<file path="src/rtl/pc_unit.sv">
// rtl/pc_unit.sv - fetch program counter with redirect, stall, halt and alignment check
module pc_unit #(
    parameter int             N            = 64,
    parameter logic [N-1:0]   RESET_VECTOR = '0,
    parameter logic [N-1:0]   TRAP_VECTOR  = N'('h100),
    parameter logic [N-1:0]   INC          = N'(4),
    parameter int             ALIGN_BITS   = 2
) (
    input  logic                clk,
    input  logic                rst_n,
    input  logic                stall,
    input  logic                halt,
    input  logic                resume,
    input  logic                branch_taken,
    input  logic [N-1:0]        branch_target,
    input  logic                jump,
    input  logic [N-1:0]        jump_target,
    input  logic                trap,
    input  logic                fetch_ready,
    output logic                fetch_valid,
    output logic signed [N-1:0] pc,
    output logic [N-1:0]        pc_prev,
    output logic                misaligned,
    output logic [N-1:0]        bad_target,
    output logic                halted
);

    typedef enum logic [1:0] {
        BOOT   = 2'd0,
        RUN    = 2'd1,
        HALTED = 2'd2
    } state_t;

    // Low bits of a target that must be clear; a zero-width check yields an empty mask.
    localparam logic [N-1:0] ALIGN_MASK = (N'(1) << ALIGN_BITS) - N'(1);

    state_t       state;
    logic [N-1:0] pc_q;
    logic         handshake;
    logic         redirect;
    logic [N-1:0] target;
    logic         target_bad;

    // Fetch may only see the PC while running and not stalled.
    assign fetch_valid = (state == RUN) && !stall;
    assign handshake   = fetch_valid && fetch_ready;
    assign pc          = pc_q;
    assign halted      = (state == HALTED);

    // Jump outranks branch; the chosen target is checked for alignment before use.
    always_comb begin
        redirect   = jump || branch_taken;
        target     = jump ? jump_target : branch_target;
        target_bad = (target & ALIGN_MASK) != '0;
    end

    // PC, history and fault capture; every update lands on the edge after the request.
    always_ff @(posedge clk) begin
        if (!rst_n) begin
            state      <= BOOT;
            pc_q       <= RESET_VECTOR;
            pc_prev    <= '0;
            bad_target <= '0;
            misaligned <= 1'b0;
        end else begin
            misaligned <= 1'b0;
            case (state)
                BOOT: begin
                    state <= RUN;
                end
                RUN: begin
                    if (trap || redirect) begin
                        // The instruction handed over this cycle was still accepted.
                        if (handshake) pc_prev <= pc_q;
                        if (trap) begin
                            pc_q <= TRAP_VECTOR;
                        end else if (target_bad) begin
                            pc_q       <= TRAP_VECTOR;
                            bad_target <= target;
                            misaligned <= 1'b1;
                        end else begin
                            pc_q <= target;
                        end
                        if (halt) state <= HALTED;
                    end else if (halt) begin
                        state <= HALTED;
                    end else if (handshake) begin
                        pc_q    <= pc_q + INC;
                        pc_prev <= pc_q;
                    end
                end
                HALTED: begin
                    if (trap) begin
                        pc_q  <= TRAP_VECTOR;
                        state <= RUN;
                    end else begin
                        if (redirect) begin
                            if (target_bad) begin
                                pc_q       <= TRAP_VECTOR;
                                bad_target <= target;
                                misaligned <= 1'b1;
                            end else begin
                                pc_q <= target;
                            end
                        end
                        // resume takes precedence over a simultaneous halt.
                        if (resume) state <= RUN;
                    end
                end
                default: begin
                    state <= BOOT;
                end
            endcase
        end
    end

endmodule

</file>
<file path="config.mk">
export PLATFORM = ihp-sg13g2
export DESIGN_NAME = pc_unit
export DESIGN_NICKNAME = d
export VERILOG_FILES = /design/src/rtl/pc_unit.sv
export SDC_FILE = /design/constraint.sdc
export NUM_CORES = 1
export LEC_CHECK = 0
export BUFFER_PORTS_ARGS = -buffer_cell sg13g2_buf_2
export CORE_ASPECT_RATIO = 1.2
export CORE_MARGIN = 25
export CORE_UTILIZATION = 58
export CTS_CLUSTER_DIAMETER = 200
export DETAILED_ROUTE_END_ITERATION = 16
export GPL_ROUTABILITY_DRIVEN = 0
export PLACE_DENSITY = 0.91
export SLEW_MARGIN = 20
export SYNTH_ARGS = -nofsm -noshare
export SYNTH_HDL_FRONTEND = slang
export SYNTH_SLANG_ARGS = --single-unit
</file>
<file path="constraint.sdc">
create_clock -name clk -period 3.15 [get_ports clk]
set_input_delay 0.315 -clock clk [delete_from_list [all_inputs] [get_ports clk]]
set_output_delay 0.315 -clock clk [all_outputs]
set_load 0.02 [all_outputs]
</file>
==> out/metrics.yaml <==
ant_nets: 0
vias: 10970
hold_start: "resume"
synth_comb_area_leader: "simple AND/OR/NAND/NOR gates"
crit_path_cell_trace: "and4_1 -> nand4_1 -> nor4_2 -> buf_1 -> and4_1 -> nand3b_1 -> nand3_1"
synth_warnings: 1
clockBufferDepth: 3
slew_violations: 0
synthMuxAreaShare: 0.09908
taps: 0
rr_worst_depth: 7
metal2_length_um: 28990
synth_compound_area_frac: 0.1213
hold_buffers: 0
post-route-min-period_ns: 2.082
start_util: 0.5907
ir_drop_mv: 8.002
post_route_cells_drive_above_1_share: 0.2248
diodes: 0
postCtsSetupRepairBufs: 0
drt_iter0_drc: 1094
cp-start-kind: "flop"
worst_pin_slew_ns: 0.4746
route.metal4.wl_um: 5308
synthXorXnorAreaFrac: 0.001510
antenna_found_initial: 0
hold_depth: 4
hold_viol_final: 0
relSlewSlack: 0.8107
first_pass_iters: 5
fp-row-count: 52
synth.yosys.seq_area_share: 0.4866
postSynthCellCount: 1177
setup_tns_ns: 0
globalRouteTotalUtil: 0.1384
rsz0062_at_grt: "false"
via_per_inst: 6.322
end_kind: "flop"
cts_buffers: 49
r2r-start: "pc[2]"
hpwl_um: 46890
arrival_ns: 2.33
cts_resized: 0
final_util: 0.7655
syn_area_um2: 19230
h-tree-depth: 5
r2r-end: "pc[34]"
grt_pass1_vias: 10490
synth_most_common_cell: "dfrbpq_1"
core_area_um2: 32550
skew_ns: 0.004923
clkTransAtPathRegs_ns: 0.03
top_layer: "Metal5"
power.leakage_nw: 650.1
grt_max_degree: 17
cp_slowest_stage_delay_ns: 0.40
ios: 332
num-nets-final: 1873
clock_latency_ns: 0.37
port_buffers: 327
grt_pass1_wl_um: 83770
die_width_um: 216.2
worstPathMaxFanout: 8
synth_ff_type: "dfrbpq_1"
rrSetupSlack_ns: 1.07
cp.required_ns: 3.40
cts_tree: "done"
yosys-top-cells-area: "dfrbpq_1 (49%), mux2_1 (9.9%), a21oi_1 (6.1%), nor2_1 (4.7%), buf_1 (3.8%)"
fmax_mhz: 480.2
wl_metal3_um: 22910
fin_crit_sh: 0.6611
violations: "fanout limit"
dieHeight_um: 249.5
syn_avg_cell_area_um2: 16.34
crit_type: "flop to flop"
drv_fanout: 1
crit_path_frequent_cell: "and4_1"
status: "finished with violations"
synth_top_cell_by_area: "dfrbpq_1"
finalSetupViolations: 0
pre_cts_ws_ns: 1.055
holdPathEnd: "state[1]"
hold_path_class: "primary input to flop"
synth_cell_type_count: 36
wirelength_um: 57230
critical-path-slowest-cell: "nand4_1"
synth_common_cells: "dfrbpq_1 (191), a21oi_1 (130), nor2_1 (125), mux2_1 (105), buf_1 (101)"
drc: 0
max_cap_violations: 0
fillers: 1389
routedWlPerCell_um: 32.98
synth_top_area_frac: 0.4866
cts_sinks: 191
cts_root_buf: "buf_8"
dieArea_um2: 53940
synth-simple-area-share: 0.2335
area_delta_synth_final_pct: 29.58
p_per_area_nw_per_um2: 254.7
overflow: 0
setup_ws_ns: 1.068
ys_seq_elements: 191
cells in the final DEF (no fill, tap or decap), types with 54 or more instances in the layout:
master / Yosys / final
tiehi: 1 / 191
o21ai_1: 54 / 54
buf_1: 101 / 107
nor2_1: 125 / 125
dfrbpq_1: 191 / 191
a21oi_1: 130 / 130
nor3_1: 71 / 71
and2_1: 62 / 62
buf_2: 13 / 328
mux2_1: 105 / 105
nand2_1: 63 / 63
worst max-delay path, delay by kind of cell (launching register included):
kind                   cells  cell delay [ns]
flip-flops                 1             0.28
buffers and inverters      1             0.23
AND/OR/NAND/NOR            6             1.45
logic make-up after synthesis:
| logic type | after synthesis |
|---|---|
| buf+inv | 143 |
| compound gates | 239 |
| simple gates | 495 |
| xor+xnor | 2 |
| other cells | 2 |
| flops | 191 |
| mux | 105 |
routing by layer:
| metal | vias up | GRT usage |
|---|---|---|
| Metal3 | 664 | 0.1914 |
| Metal1 | 5197 | - |
| Metal2 | 5104 | 0.3680 |
| Metal4 | 4 | 0.01748 |
| Metal5 | - | 0 |
cell type report:
cell class | instances | area (um2) | area share
timing repair buffer | 435 | 3752 | 0.1506
clock buffer | 49 | 1504 | 0.06037
tie | 195 | 1415 | 0.05680
inverter | 23 | 125.2 | 0.005024
clock inverter | 1 | 5.443 | 0.0002185
sequential | 191 | 9357 | 0.3755
multi-input combinational | 841 | 8758 | 0.3515
state kept, by name (all words and copies together) (netlist names):
name	flops
state	2
misaligned	1
pc	62
pc_prev	62
bad_target	64
power breakdown:
group | internal [mW] | switching (mW)
clock | 1.51 | 0.763
combinational | 0.227 | 0.381
sequential | 3.41 | 0.0596
total | 5.14 | 1.20
worst max path at each step:
stage	startpoint	endpoint	slack, ns	depth (start not counted)
6_report	pc[2]	pc[34]	1.07	7
5_1_grt	pc[2]	pc[34]	0.92	7
4_1_cts	pc[2]	pc[34]	1.11	7
3_5_place_dp	jump	pc[61]	1.05	10
3_3_place_gp	jump	pc[57]	1.16	10
2_1_floorplan	pc[3]	pc[45]	1.58	11
metrics by stage:
| stage | hold WS (ns) | power (mW) | cells | instance area (um2) |
|---|---|---|---|---|
| after floorplan | 0.3306 | 3.825 | 1370 | 20630 |
| after global placement | 0.2786 | 4.068 | 1685 | 23410 |
| after detailed placement | 0.2826 | 4.085 | 1685 | 23410 |
| after CTS | 0.1874 | 6.340 | 1735 | 24920 |
| after global routing | 0.2011 | 6.522 | 1735 | 24920 |
| final | 0.1982 | 6.347 | 1735 | 24920 |
No activity file was read; power rests on OpenSTA's default activity.
